`config.mk`:
```
export PLATFORM = asap7
export DESIGN_NAME = mul_div_seq_flat
export DESIGN_NICKNAME = d
export VERILOG_FILES = /design/src/rtl/muldiv_pkg.sv /design/src/rtl/mul_div_seq_if.sv /design/src/rtl/muldiv_step.sv /design/src/rtl/mul_div_seq.sv /design/src/flat_wrapper.sv
export SDC_FILE = /design/constraint.sdc
export NUM_CORES = 1
export LEC_CHECK = 0
export ABC_AREA = 1
export BUFFER_PORTS_ARGS = -buffer_cell BUFx3_ASAP7_75t_R
export CORE_MARGIN = 0.5
export CORE_UTILIZATION = 40
export CORNER = WC
export DETAILED_ROUTE_END_ITERATION = 8
export GPL_TIMING_DRIVEN = 0
export SYNTH_ARGS = -nofsm -noshare
export SYNTH_HDL_FRONTEND = slang
export SYNTH_SLANG_ARGS = --single-unit
```
`constraint.sdc`:
```
# times in ps, capacitances in fF
create_clock -name clk -period 1450 [get_ports clk]
set_clock_uncertainty 10 [all_clocks]
set_input_delay 290 -clock clk [delete_from_list [all_inputs] [get_ports clk]]
set_output_delay 290 -clock clk [all_outputs]
set_load 1 [all_outputs]
```
`src/rtl/muldiv_pkg.sv`:
```
// Shared definitions for the sequential multiply/divide unit: operation
// encoding, FSM states, flag bit positions and the default operand width.
package muldiv_pkg;

    localparam int unsigned DefaultWidth = 8;

    typedef enum logic {
        OpMul = 1'b0,
        OpDiv = 1'b1
    } op_e;

    typedef enum logic [1:0] {
        StIdle = 2'd0,
        StRun  = 2'd1,
        StWb   = 2'd2
    } state_e;

    localparam int unsigned FlagZ   = 0;
    localparam int unsigned FlagV   = 1;
    localparam int unsigned FlagDz  = 2;
    localparam int unsigned FlagErr = 7;

    // Assemble the flag byte; unused bits stay zero.
    function automatic logic [7:0] pack_flags(input logic z, input logic v, input logic dz,
                                              input logic err);
        logic [7:0] f;
        f          = '0;
        f[FlagZ]   = z;
        f[FlagV]   = v;
        f[FlagDz]  = dz;
        f[FlagErr] = err;
        return f;
    endfunction

endpackage

```
`src/rtl/mul_div_seq_if.sv`:
```
// Request/result bundle of mul_div_seq. The master drives the operation
// request; the slave (the unit itself) returns status, strobes and results.
interface mul_div_seq_if
    import muldiv_pkg::*;
#(
    parameter int unsigned WIDTH = DefaultWidth
);
    logic             start;
    logic             op;
    logic [WIDTH-1:0] A;
    logic [WIDTH-1:0] B;
    logic             busy;
    logic             done;
    logic             IMUL;
    logic             IDIV;
    logic [WIDTH-1:0] DinA;
    logic [WIDTH-1:0] Dhi;
    logic [7:0]       Flags_in_alu;

    modport master (
        output start, op, A, B,
        input  busy, done, IMUL, IDIV, DinA, Dhi, Flags_in_alu
    );

    modport slave (
        input  start, op, A, B,
        output busy, done, IMUL, IDIV, DinA, Dhi, Flags_in_alu
    );
endinterface

```
`src/rtl/muldiv_step.sv`:
```
// One combinational iteration of the sequential unit.
// Multiply: shift-add on a 2*Width accumulator {hi, lo}; lo starts as the
// multiplier and is consumed LSB first while the product fills in from the top.
// Divide (MUL_DIV_SEQ_DIV_EN only): restoring step on a Width+1 partial
// remainder; acc lo starts as the dividend and becomes the quotient, MSB first.
module muldiv_step
    import muldiv_pkg::*;
#(
    parameter int unsigned Width = DefaultWidth
) (
`ifdef MUL_DIV_SEQ_DIV_EN
    input  op_e              op_i,
    input  logic [Width:0]   rem_i,
    output logic [Width:0]   rem_o,
`endif
    input  logic [Width-1:0]   opnd_i,
    input  logic [2*Width-1:0] acc_i,
    output logic [2*Width-1:0] acc_o
);

    logic [Width:0]     mul_sum;
    logic [2*Width-1:0] mul_acc;

    // Add the multiplicand when the current multiplier bit is set, then shift right.
    always_comb begin
        mul_sum = {1'b0, acc_i[2*Width-1:Width]};
        if (acc_i[0]) begin
            mul_sum = mul_sum + {1'b0, opnd_i};
        end
        mul_acc = {mul_sum, acc_i[Width-1:1]};
    end

`ifdef MUL_DIV_SEQ_DIV_EN
    logic [Width:0]   div_shift;
    logic [Width:0]   div_diff;
    logic [Width-1:0] div_q;
    logic             unused_rem_msb;

    // The remainder is always below the divisor, so its top bit never feeds the shift.
    assign unused_rem_msb = rem_i[Width];

    // Shift in the next dividend bit, trial-subtract, restore when negative.
    always_comb begin
        div_shift = {rem_i[Width-1:0], acc_i[Width-1]};
        div_diff  = div_shift - {1'b0, opnd_i};
        if (div_diff[Width]) begin
            rem_o = div_shift;
            div_q = {acc_i[Width-2:0], 1'b0};
        end else begin
            rem_o = div_diff;
            div_q = {acc_i[Width-2:0], 1'b1};
        end
        acc_o = (op_i == OpDiv) ? {{Width{1'b0}}, div_q} : mul_acc;
    end
`else
    assign acc_o = mul_acc;
`endif

endmodule

```
`src/rtl/mul_div_seq.sv`:
```
// Sequential unsigned multiply/divide unit: one operand bit per cycle, results
// written back with a one-cycle done pulse and an IMUL/IDIV register-load strobe.
// Optional divide datapath: define MUL_DIV_SEQ_DIV_EN. Without it a divide
// request completes immediately with ERR set and no strobe.
module mul_div_seq
    import muldiv_pkg::*;
#(
    parameter int unsigned WIDTH = DefaultWidth
) (
    input logic          clk,
    input logic          rst,
    mul_div_seq_if.slave bus
);

    localparam int unsigned CntW = (WIDTH > 1) ? $clog2(WIDTH) : 1;
    localparam logic [CntW-1:0] CntLast = CntW'(WIDTH - 1);

    state_e             state_q, state_d;
    logic [CntW-1:0]    cnt_q, cnt_d;
    logic [WIDTH-1:0]   opnd_q, opnd_d;
    logic [2*WIDTH-1:0] acc_q, acc_d;
    logic               busy_q, busy_d;
    logic               done_q, done_d;
    logic               imul_q, imul_d;
    logic               idiv_q, idiv_d;
    logic [WIDTH-1:0]   dina_q, dina_d;
    logic [WIDTH-1:0]   dhi_q, dhi_d;
    logic [7:0]         flags_q, flags_d;
    logic [2*WIDTH-1:0] step_acc;
`ifdef MUL_DIV_SEQ_DIV_EN
    op_e                op_q, op_d;
    logic [WIDTH:0]     rem_q, rem_d;
    logic [WIDTH:0]     step_rem;
`endif

    muldiv_step #(
        .Width (WIDTH)
    ) u_step (
`ifdef MUL_DIV_SEQ_DIV_EN
        .op_i   (op_q),
        .rem_i  (rem_q),
        .rem_o  (step_rem),
`endif
        .opnd_i (opnd_q),
        .acc_i  (acc_q),
        .acc_o  (step_acc)
    );

    // Next-state and registered-output logic of the IDLE/RUN/WB sequencer.
    always_comb begin
        state_d = state_q;
        cnt_d   = cnt_q;
        opnd_d  = opnd_q;
        acc_d   = acc_q;
        busy_d  = busy_q;
        done_d  = 1'b0;
        imul_d  = 1'b0;
        idiv_d  = 1'b0;
        dina_d  = dina_q;
        dhi_d   = dhi_q;
        flags_d = flags_q;
`ifdef MUL_DIV_SEQ_DIV_EN
        op_d    = op_q;
        rem_d   = rem_q;
`endif
        unique case (state_q)
            StIdle: begin
                if (bus.start) begin
                    busy_d = 1'b1;
                    cnt_d  = '0;
                    if (op_e'(bus.op) == OpMul) begin
                        state_d = StRun;
                        opnd_d  = bus.A;
                        acc_d   = {{WIDTH{1'b0}}, bus.B};
`ifdef MUL_DIV_SEQ_DIV_EN
                        op_d    = OpMul;
`endif
                    end else begin
`ifdef MUL_DIV_SEQ_DIV_EN
                        op_d = OpDiv;
                        if (bus.B == '0) begin
                            // Divide by zero skips the iterations entirely.
                            state_d = StWb;
                            done_d  = 1'b1;
                            idiv_d  = 1'b1;
                            dina_d  = '1;
                            dhi_d   = bus.A;
                            flags_d = pack_flags(1'b0, 1'b0, 1'b1, 1'b0);
                        end else begin
                            state_d = StRun;
                            opnd_d  = bus.B;
                            acc_d   = {{WIDTH{1'b0}}, bus.A};
                            rem_d   = '0;
                        end
`else
                        state_d = StWb;
                        done_d  = 1'b1;
                        dina_d  = '0;
                        dhi_d   = '0;
                        flags_d = pack_flags(1'b1, 1'b0, 1'b0, 1'b1);
`endif
                    end
                end
            end
            StRun: begin
                acc_d = step_acc;
                cnt_d = cnt_q + 1'b1;
`ifdef MUL_DIV_SEQ_DIV_EN
                rem_d = step_rem;
`endif
                if (cnt_q == CntLast) begin
                    state_d = StWb;
                    done_d  = 1'b1;
                    dina_d  = step_acc[WIDTH-1:0];
`ifdef MUL_DIV_SEQ_DIV_EN
                    if (op_q == OpDiv) begin
                        idiv_d  = 1'b1;
                        dhi_d   = step_rem[WIDTH-1:0];
                        flags_d = pack_flags(step_acc[WIDTH-1:0] == '0, 1'b0, 1'b0, 1'b0);
                    end else
`endif
                    begin
                        imul_d  = 1'b1;
                        dhi_d   = step_acc[2*WIDTH-1:WIDTH];
                        flags_d = pack_flags(step_acc[WIDTH-1:0] == '0,
                                             |step_acc[2*WIDTH-1:WIDTH], 1'b0, 1'b0);
                    end
                end
            end
            StWb: begin
                // Start is ignored here; busy drops as the unit returns to idle.
                state_d = StIdle;
                busy_d  = 1'b0;
            end
            default: begin
                state_d = StIdle;
                busy_d  = 1'b0;
            end
        endcase
    end

    // State and output registers; reset aborts any operation in flight.
    always_ff @(posedge clk or posedge rst) begin
        if (rst) begin
            state_q <= StIdle;
            cnt_q   <= '0;
            opnd_q  <= '0;
            acc_q   <= '0;
            busy_q  <= 1'b0;
            done_q  <= 1'b0;
            imul_q  <= 1'b0;
            idiv_q  <= 1'b0;
            dina_q  <= '0;
            dhi_q   <= '0;
            flags_q <= '0;
`ifdef MUL_DIV_SEQ_DIV_EN
            op_q    <= OpMul;
            rem_q   <= '0;
`endif
        end else begin
            state_q <= state_d;
            cnt_q   <= cnt_d;
            opnd_q  <= opnd_d;
            acc_q   <= acc_d;
            busy_q  <= busy_d;
            done_q  <= done_d;
            imul_q  <= imul_d;
            idiv_q  <= idiv_d;
            dina_q  <= dina_d;
            dhi_q   <= dhi_d;
            flags_q <= flags_d;
`ifdef MUL_DIV_SEQ_DIV_EN
            op_q    <= op_d;
            rem_q   <= rem_d;
`endif
        end
    end

    assign bus.busy         = busy_q;
    assign bus.done         = done_q;
    assign bus.IMUL         = imul_q;
    assign bus.IDIV         = idiv_q;
    assign bus.DinA         = dina_q;
    assign bus.Dhi          = dhi_q;
    assign bus.Flags_in_alu = flags_q;

endmodule
```
`src/flat_wrapper.sv`:
```
// flat-port wrapper written by rule: the top's interface ports become plain ports
module mul_div_seq_flat import muldiv_pkg::*;
#(
    parameter int unsigned WIDTH = DefaultWidth
)
  (clk, rst, bus_start, bus_op, bus_A, bus_B, bus_busy, bus_done, bus_IMUL, bus_IDIV, bus_DinA, bus_Dhi, bus_Flags_in_alu);
  mul_div_seq_if #(.WIDTH(WIDTH)) bus_i ();
  input logic clk;
  input logic rst;
  input wire logic [$bits(bus_i.start)-1:0] bus_start;
  input wire logic [$bits(bus_i.op)-1:0] bus_op;
  input wire logic [$bits(bus_i.A)-1:0] bus_A;
  input wire logic [$bits(bus_i.B)-1:0] bus_B;
  output wire logic [$bits(bus_i.busy)-1:0] bus_busy;
  output wire logic [$bits(bus_i.done)-1:0] bus_done;
  output wire logic [$bits(bus_i.IMUL)-1:0] bus_IMUL;
  output wire logic [$bits(bus_i.IDIV)-1:0] bus_IDIV;
  output wire logic [$bits(bus_i.DinA)-1:0] bus_DinA;
  output wire logic [$bits(bus_i.Dhi)-1:0] bus_Dhi;
  output wire logic [$bits(bus_i.Flags_in_alu)-1:0] bus_Flags_in_alu;
  assign bus_i.start = bus_start;
  assign bus_i.op = bus_op;
  assign bus_i.A = bus_A;
  assign bus_i.B = bus_B;
  assign bus_busy = bus_i.busy;
  assign bus_done = bus_i.done;
  assign bus_IMUL = bus_i.IMUL;
  assign bus_IDIV = bus_i.IDIV;
  assign bus_DinA = bus_i.DinA;
  assign bus_Dhi = bus_i.Dhi;
  assign bus_Flags_in_alu = bus_i.Flags_in_alu;
  mul_div_seq #(.WIDTH(WIDTH)) u_core (.clk(clk), .rst(rst), .bus(bus_i));
endmodule
```
==> results of run 1 <==
-- cell type report --
class / instances / area share
Multi-Input combinational cell: 198 / 0.3804
Sequential cell: 51 / 0.3555
Timing Repair Buffer: 43 / 0.07507
Tie cell: 57 / 0.04584
Inverter: 54 / 0.04504
Tap cell: 78 / 0.04182
Buffer: 25 / 0.04075
Clock inverter: 3 / 0.008847
Clock buffer: 5 / 0.006702
-- per-layer routing --
metal | up-vias | wire, um | GRT usage
M7 | - | 0 | 0
M4 | 27 | 45 | 0.01817
M3 | 119 | 374 | 0.1496
M1 | 1184 | - | -
M2 | 1613 | 338 | 0.1835
M5 | 0 | 16 | 0.01661
M6 | 0 | 0 | 0
-- synth_stat cells --
master,n
XOR2x1,1
AO21x1,34
XNOR2x2,5
MAJx2,1
AND2x2,13
AO32x1,4
OAI21x1,16
AOI22x1,1
AOI21x1,15
FAx1,1
NAND2x1,26
OR2x2,3
AOI211x1,1
NOR3x1,1
BUFx3,3
NOR2x1,37
TIEHIx1,1
OR4x1,1
OA21x2,8
OAI22x1,9
BUFx6f,3
BUFx2,16
XOR2x2,3
NAND2x2,1
NAND3x1,2
AND3x1,6
AND4x1,1
BUFx4f,3
NOR2x2,5
INVx1,50
DFFASRHQNx1,51
AO22x1,3
TIELOx1,1
INVx2,4
-- path summary, 6_finish.rpt --
kind,cells after the start,startpoint,to,slack [ps]
worst max-delay path,2,u_core.bus.DinA[7],bus_DinA[7],890
worst min-delay path,1,u_core.bus.Dhi[4],u_core.bus.Dhi[4],71
worst max register to register,11,u_core.opnd_q[1],u_core.bus.Flags_in_alu[1],903
worst min register to register,1,u_core.bus.Dhi[4],u_core.bus.Dhi[4],71
max in group asynchronous,4,rst,u_core.bus.Dhi[1],1102
min in group asynchronous,2,rst,u_core.opnd_q[1],190
-- state kept, by name (all words and copies together), names as in the netlist --
name and flops:
u_core.acc_q 16, u_core.bus.Dhi 8, u_core.bus.DinA 8, u_core.opnd_q 8, u_core.bus.Flags_in_alu 3, u_core.cnt_q 3
u_core.state_q 2, u_core.bus.IMUL 1, u_core.bus.busy 1, u_core.bus.done 1
-- power by group through the flow --
stage          combinational [mW]  clock (mW)  sequential [mW]
2_1_floorplan               0.107           0           0.0590
3_3_place_gp                0.124           0           0.0604
3_5_place_dp                0.125           0           0.0606
4_1_cts                     0.126      0.0154           0.0597
5_1_grt                     0.132      0.0163           0.0606
6_report                    0.125      0.0151           0.0596
-- logic make-up (layout without fill, tap and decap cells) --
kind of cell    after synthesis  after routing  share of synthesized area
xor+xnor                      9              9                    0.03258
buf+inv                      79            130                     0.1036
fa+ha+maj                     2              2                   0.007494
simple gates                 96             96                     0.2010
flops                        51             51                     0.4321
other cells                   2             57                   0.001955
compound gates               91             91                     0.2212
-- critical path: cells and delay by family (launching register included) --
| family | cells | cell delay, ps |
|---|---|---|
| buffers and inverters | 2 | 49 |
| flip-flops | 1 | 121 |
==> impl_metrics.ini, run 1 <==
[status]
status = complete, no violations

[detailed_routing]
drtAntennaViolNets = 0
viasPerCell = 5.726
routed_wl_um = 775
drt-initial-drc-count = 68
first_pass_iters = 2
remaining_drc_errors = 0
vias = 2943
routedWlPerCell_um = 1.508

[die]
initial_core_util = 0.4035
die_w_um = 11.58
rows = 39
die_height_um = 11.58
ios = 48
core-area_um2 = 110.9
fp.dieArea_um2 = 134.0

[cts]
cts_buffers = 5
cts_root_buf = BUFx2
cts_resized = 0
cts_tree = done
cts-hold-fix-buffers = 0
htreeDepth = 2
cts_sinks = 51
cts.reportedPaths.clkPinSlew_ps = 80
cts_buffer_depth = 2
postCtsSetupBuffers = 0
clk_latency_ps = 90

[cells_and_area]
fillers = 617
drive_above_1_share = 0.2752
multi_input_area_um2 = 20.69
final_area_um2 = 54.38
utilization = 0.4905
nNetsFinal = 456
syn_to_final_growth_pct = 21.54
antenna_cells = 0
final_cell_mix = DFFASRHQNx1 (51), TIEHIx1 (51), INVx1 (49)
seqCellArea_um2 = 19.33
layout.cells.non_filler = 514

[global_routing]
grt_use_total = 0.07491
grt_pass1_vias = 2825
gr-total-overflow = 0
grt_pass1_wl_um = 1301
grt_max_degree = 21

[timing]
finalSetupViolCount = 0
max_freq_mhz = 1785
slew_headroom = 0.5422
tightest_slew_ps = 146.5
min_period_ps = 560.2
period_share = 0.3863
hold_viol = 0
worst_slack_ps = 889.8
setup_tns_ps = 0
holdWs_ps = 70.87
rsz0062_at_grt = false
finalMaxSlewViolations = 0

[pwr]
p_comb_frac = 0.625
pwr-share-seq = 0.299
power_mw = 0.1992
p_per_area_nw_per_um2 = 3663
clkPwrFrac = 0.076
peakVddDrop_mv = 1.256
p_leak_nw = 537.5
p_sw_mw = 0.09015
switching_share = 0.4525
p_int_mw = 0.1085

[synth]
seq_area_frac_synth = 0.4321
synth_seq_cells = 51
syn_area_per_cell_um2 = 0.1356
synth_cells = 330
netlist_area_um2 = 44.75
synth_area_leader_cell = DFFASRHQNx1
synth_top_area_frac = 0.4321
synth.yosys.warnings = 1
synth.distinct_cells = 34
synth_area_leaders = DFFASRHQNx1 (43%), NOR2x1 (7.2%), AO21x1 (6.6%)

[worst_setup_path]
crit_chain = INVx1 -> BUFx3
crit_arrival_ps = 260
start_kind = flop
cp_max_fo = 2
end_kind = output port
critPathRequiredTime_ps = 1150
crit_type = reg -> out
cp_slowest_cell = DFFASRHQNx1
slowest_delay_ps = 121

[job]
maxCapViolCount = 0

[placed_design]
post-place-cells = 506
gp_congestion = 0.5098
io_buffers = 41
dp_hpwl_um = 626.6
post-place-ws_ps = 852.1
placed_cell_area_um2 = 53.54

[hold_path]
hold_class = reg -> reg
(Power assumes the default switching activity.)
==> inputs of run 2 (changes only) <==
clock period = 567 ps   (was 1450 ps; I/O delays follow)
==> run 2 against run 1 <==
Compared with the run above:
- sequential share of layout area is the same
- worst hold slack lost 57 ps
- total power grew to 2.6 times the previous value
- highest routed layer unchanged
- register-to-register slack lost 880 ps
- clock power grew to 2.6 times the previous value
- sequential power grew to 2.6 times the previous value
- combinational power grew to 2.5 times the previous value
- via count shrank 0.27%
- final cell count is the same
- sequential cell count is the same
- critical endpoint is now u_core.bus.Flags_in_alu[1]
- die area is the same
- first-iteration DRC count shrank 5.9%
==> impl_metrics.ini, run 2 (synthesized netlist as in run 1, its figures left out) <==
[status]
status = complete, no violations

[die]
ios = 48
die_w_um = 11.58
fp.dieArea_um2 = 134.0
rows = 39
die_height_um = 11.58
core-area_um2 = 110.9
initial_core_util = 0.4035

[global_routing]
grt_pass1_vias = 2825
gr-total-overflow = 0
grt_pass1_wl_um = 1301
grt_use_total = 0.07491
grt_max_degree = 21

[cells_and_area]
antenna_cells = 0
fillers = 617
nNetsFinal = 456
largest-register = u_core.acc_q
utilization = 0.4905
drive_above_1_share = 0.2752
final_area_um2 = 54.38
final_cell_mix = DFFASRHQNx1 (51), TIEHIx1 (51), INVx1 (49)
syn_to_final_growth_pct = 21.54
largest_reg_flops = 16

[timing]
min_period_ps = 539.9
holdWs_ps = 13.85
max_freq_mhz = 1852
setup_tns_ps = 0
tightest_slew_ps = 146.1
hold_viol = 0
finalSetupViolCount = 0
finalMaxSlewViolations = 0
rsz0062_at_grt = false
slew_headroom = 0.5433
period_share = 0.9523

[worst_setup_path]
crit_chain = INVx1 -> FAx1 -> INVx1 -> AOI211x1 -> NOR2x1 -> AOI21x1 -> NAND2x1 -> AOI21x1 -> NAND3x1 -> OAI21x1 -> NAND2x2
cp_max_fo = 5
end_kind = flop
start_kind = flop
crit_arrival_ps = 595
crit_type = reg -> reg
cp_slowest_cell = DFFASRHQNx1
slowest_delay_ps = 142
critPathRequiredTime_ps = 622

[cts]
clk_latency_ps = 90
cts_root_buf = BUFx2
cts_sinks = 51
cts_buffer_depth = 2
cts-hold-fix-buffers = 0
cts_resized = 0
postCtsSetupBuffers = 0
cts_buffers = 5
htreeDepth = 2
cts_tree = done
cts.reportedPaths.clkPinSlew_ps = 76

[pwr]
pwr-share-seq = 0.299
p_comb_frac = 0.625
clkPwrFrac = 0.076
p_int_mw = 0.2776
p_sw_mw = 0.2305
switching_share = 0.4532
p_leak_nw = 537.5
power_mw = 0.5086
peakVddDrop_mv = 3.206
p_per_area_nw_per_um2 = 9353

[placed_design]
placed_cell_area_um2 = 53.54
io_buffers = 41
dp_hpwl_um = 626.6
gp_congestion = 0.5098

[detailed_routing]
wl_m3_um = 375
routedWlPerCell_um = 1.510
routed_wl_um = 776
viasPerCell = 5.710
remaining_drc_errors = 0
first_pass_iters = 2
wl_m4_um = 45
drt-initial-drc-count = 64
drtAntennaViolNets = 0
wl_m2_um = 338
vias = 2935

[hold_path]
hold_class = in -> async

[job]
maxCapViolCount = 0
==> run 2: cell counts in the layout (fill, tap and decap cells not counted) <==
Identical to the previous run, type by type.
==> run 2: area by class of cell <==
class | instances | area, um^2 | share of cell area
Buffer | 25 | 2.216 | 0.04075
Clock buffer | 5 | 0.3645 | 0.006702
Clock inverter | 3 | 0.4811 | 0.008847
Inverter | 54 | 2.449 | 0.04504
Multi-Input combinational cell | 198 | 20.69 | 0.3804
Sequential cell | 51 | 19.33 | 0.3555
Tap cell | 78 | 2.274 | 0.04182
Tie cell | 57 | 2.493 | 0.04584
Timing Repair Buffer | 43 | 4.082 | 0.07507
==> run 2: worst max-delay path: cells and delay by family (launching register included) <==
kind | cells | cell delay, ps
buffers and inverters | 2 | 82
adders and majority gates | 1 | 66
and+or+nand+nor | 4 | 93
DFF | 1 | 142
AOI/OAI and AO/OA | 4 | 119
==> run 2: worst paths after layout <==
check | from | end | slack (ps) | cells past startpoint
max reg2reg | u_core.opnd_q[1] | u_core.bus.Flags_in_alu[1] | 27 | 11
max | u_core.opnd_q[1] | u_core.bus.Flags_in_alu[1] | 27 | 11
min reg2reg | u_core.bus.Dhi[4] | u_core.bus.Dhi[4] | 71 | 1
min in group clk | bus_A[6] | u_core.opnd_q[6] | 30 | 2
max in group asynchronous | rst | u_core.bus.Dhi[1] | 396 | 4
min | rst | u_core.opnd_q[1] | 14 | 2
==> run 2: routing by layer <==
metal  share of wire  GRT usage
M2              0.44     0.1835
M3              0.48     0.1496
M4             0.058    0.01817
M5             0.021    0.01661
M6                 0          0
M7                 0          0
==> run 2: stage by stage <==
step	setup slack, ps	std cells
final	27.07	514
after global routing	1.439	514
after CTS	16.74	514
after detailed placement	30.61	506
after global placement	34.87	504
after floorplan	68.17	385
==> run 2: power groups by stage <==
| stage | Sequential, mW | Clock, mW | Combinational, mW |
|---|---|---|---|
| floorplan | 0.151 | 0 | 0.273 |
| global placement | 0.154 | 0 | 0.316 |
| detailed placement | 0.155 | 0 | 0.320 |
| CTS | 0.153 | 0.0394 | 0.320 |
| global route | 0.155 | 0.0416 | 0.336 |
| finish | 0.152 | 0.0386 | 0.318 |
==> inputs of run 3 (changes only) <==
SYNTH_HIERARCHICAL = 1   (was default)
SYNTH_MINIMUM_KEEP_SIZE = 0   (was default)
==> run 3 against run 2 <==
Compared with the run above:
- via count grew 6.0%
- critical path type unchanged
- die area grew 6.8%
- sequential share of layout area shrank 2.0 points
==> impl_metrics.ini, run 3 <==
[timing]
max_freq_mhz = 1872
slew_headroom = 0.4646
hold_viol = 0
rsz0062_at_grt = false
setup_tns_ps = 0
finalMaxSlewViolations = 0
finalSetupViolCount = 0
tightest_slew_ps = 171.3
min_period_ps = 534.1
period_share = 0.9421
worst_slack_ps = 32.85

[cts]
cts_tree = done
cts_root_buf = BUFx4
postCtsSetupBuffers = 0
cts-hold-fix-buffers = 0
cts.reportedPaths.clkPinSlew_ps = 44
cts_resized = 0
cts_sinks = 51
clk_latency_ps = 85
htreeDepth = 2
cts_buffers = 5
cts_buffer_depth = 2

[worst_setup_path]
start_kind = flop
critPathRequiredTime_ps = 615
path_delay_family = simple AND/OR/NAND/NOR gates
cp_max_fo = 3
crit_top_cell = OAI21x1
crit_chain = INVx1 -> NAND2x1 -> INVx1 -> FAx1 -> NOR3x1 -> OAI21x1 -> XOR2x2 -> AOI21x1 -> NOR2x1 -> NAND3x1 -> OAI21x1 -> OAI21x1
end_kind = flop
path_buf_inv = 2
crit_arrival_ps = 582
slowest_delay_ps = 100
cp_slowest_cell = DFFASRHQNx1
crit_type = reg -> reg

[global_routing]
grt_max_degree = 28
grt_use_total = 0.07397
grt_pass1_wl_um = 1347
grt_pass1_vias = 2981
gr-total-overflow = 0

[cells_and_area]
utilization = 0.4899
syn_to_final_growth_pct = 20.05
nNetsFinal = 504
final_cell_mix = INVx1 (79), OAI21x1 (52), DFFASRHQNx1 (51), TIEHIx1 (51), BUFx3 (45)
antenna_cells = 0
largest-register = u_core/acc_q
drive_above_1_share = 0.2314
layout_commonest_cell = INVx1
largest_reg_flops = 16

[die]
die_height_um = 11.96
rows = 40
fp.dieArea_um2 = 143.1
core-area_um2 = 117.8
die_w_um = 11.96
initial_core_util = 0.4080
ios = 48

[synth]
synth_common_cells = INVx1 (80), OAI21x1 (52), DFFASRHQNx1 (51)
synth.distinct_cells = 29
ys.flop_type = DFFASRHQNx1
seq_area_frac_synth = 0.4022
netlist_area_um2 = 48.07
postSynth.asyncResetShare = 1.000
post-synth-top-count-cell = INVx1
synth.yosys.warnings = 34
synth_area_leader_cell = DFFASRHQNx1
synth_area_leaders = DFFASRHQNx1 (40%), OAI21x1 (13%), INVx1 (7.3%)
synth_top_area_frac = 0.4022
synth_cells = 379
syn_area_per_cell_um2 = 0.1268
synth_seq_cells = 51

[pwr]
p_leak_nw = 573.1
peakVddDrop_mv = 3.145
p_per_area_nw_per_um2 = 9268

[placed_design]
post-place-ws_ps = 25.47
dp_hpwl_um = 648.6
io_buffers = 41
gp_congestion = 0.5370

[hold_path]
hold_class = in -> reg

[job]
maxCapViolCount = 0

[detailed_routing]
drt-initial-drc-count = 22
vias = 3111
viasPerCell = 5.516
routed_wl_um = 788
drtAntennaViolNets = 0
routedWlPerCell_um = 1.397
remaining_drc_errors = 0
first_pass_iters = 3

[status]
status = complete, no violations
-- run 3: layer usage --
layer | up-vias | global-route usage | wire, um
M1 | 1295 | - | -
M2 | 1680 | 0.1818 | 342
M3 | 106 | 0.1463 | 385
M4 | 30 | 0.01671 | 42
M5 | 0 | 0.01783 | 18
M6 | 0 | 0 | 0
M7 | - | 0 | 0
-- run 3: final timing paths --
check	from	endpoint	slack, ps	depth (start not counted)
worst max-delay path	u_core/opnd_q[0]	u_core/bus.Flags_in_alu[1]	33	12
worst min-delay path	bus_A[5]	u_core/opnd_q[5]	37	3
worst max register to register	u_core/opnd_q[0]	u_core/bus.Flags_in_alu[1]	33	12
worst min register to register	u_core/opnd_q[5]	u_core/opnd_q[5]	73	1
max in group asynchronous	rst	u_core/bus.Dhi[6]	399	3
min in group asynchronous	rst	u_core/opnd_q[2]	38	2
-- run 3: worst reg2reg max path: cells and delay by family, from the launching register on --
| kind | cells | stage delay [ps] |
|---|---|---|
| buffers and inverters | 2 | 52 |
| AND/OR/NAND/NOR | 4 | 132 |
| adder cells (fa/ha/maj) | 1 | 62 |
| flip-flops | 1 | 100 |
| AO/OA/AOI/OAI | 4 | 103 |
| XOR/XNOR | 1 | 50 |
-- run 3: layout make-up --
cell class,instances,area [um^2]
inverters,93,4.287
repair buffers,42,3.907
multi-input cells,206,22.06
clock buffers,7,0.8894
clock inverters,1,0.07290
tie cells,57,2.493
well taps,80,2.333
plain buffers,27,2.333
fillers,688,60.10
flip-flops and latches,51,19.33
-- run 3: power breakdown --
part,internal (mW),switching (mW),leakage (nW)
Sequential,0.123,0.0172,111
Combinational,0.143,0.201,445
Clock,0.0235,0.0267,16.9
-- run 3: cell families after synthesis --
kind of cell | share of synthesized area
other | 0.001820
DFF | 0.4022
and+or+nand+nor | 0.1790
xor gates and xnor gates | 0.03336
AOI/OAI and AO/OA | 0.2423
buffers and inverters | 0.1371
adders and majority gates | 0.004246
-- run 3: metrics by stage --
step | power (mW) | hold slack, ps | area [um^2] | cells
2_1_floorplan | 0.4366 | 70.72 | 50.48 | 434
3_3_place_gp | 0.4860 | 73.38 | 56.40 | 555
3_5_place_dp | 0.4903 | 74.58 | 56.75 | 556
4_1_cts | 0.5392 | 35.63 | 57.71 | 564
5_1_grt | 0.5616 | 33.50 | 57.71 | 564
6_report | 0.5348 | 36.81 | 57.71 | 564
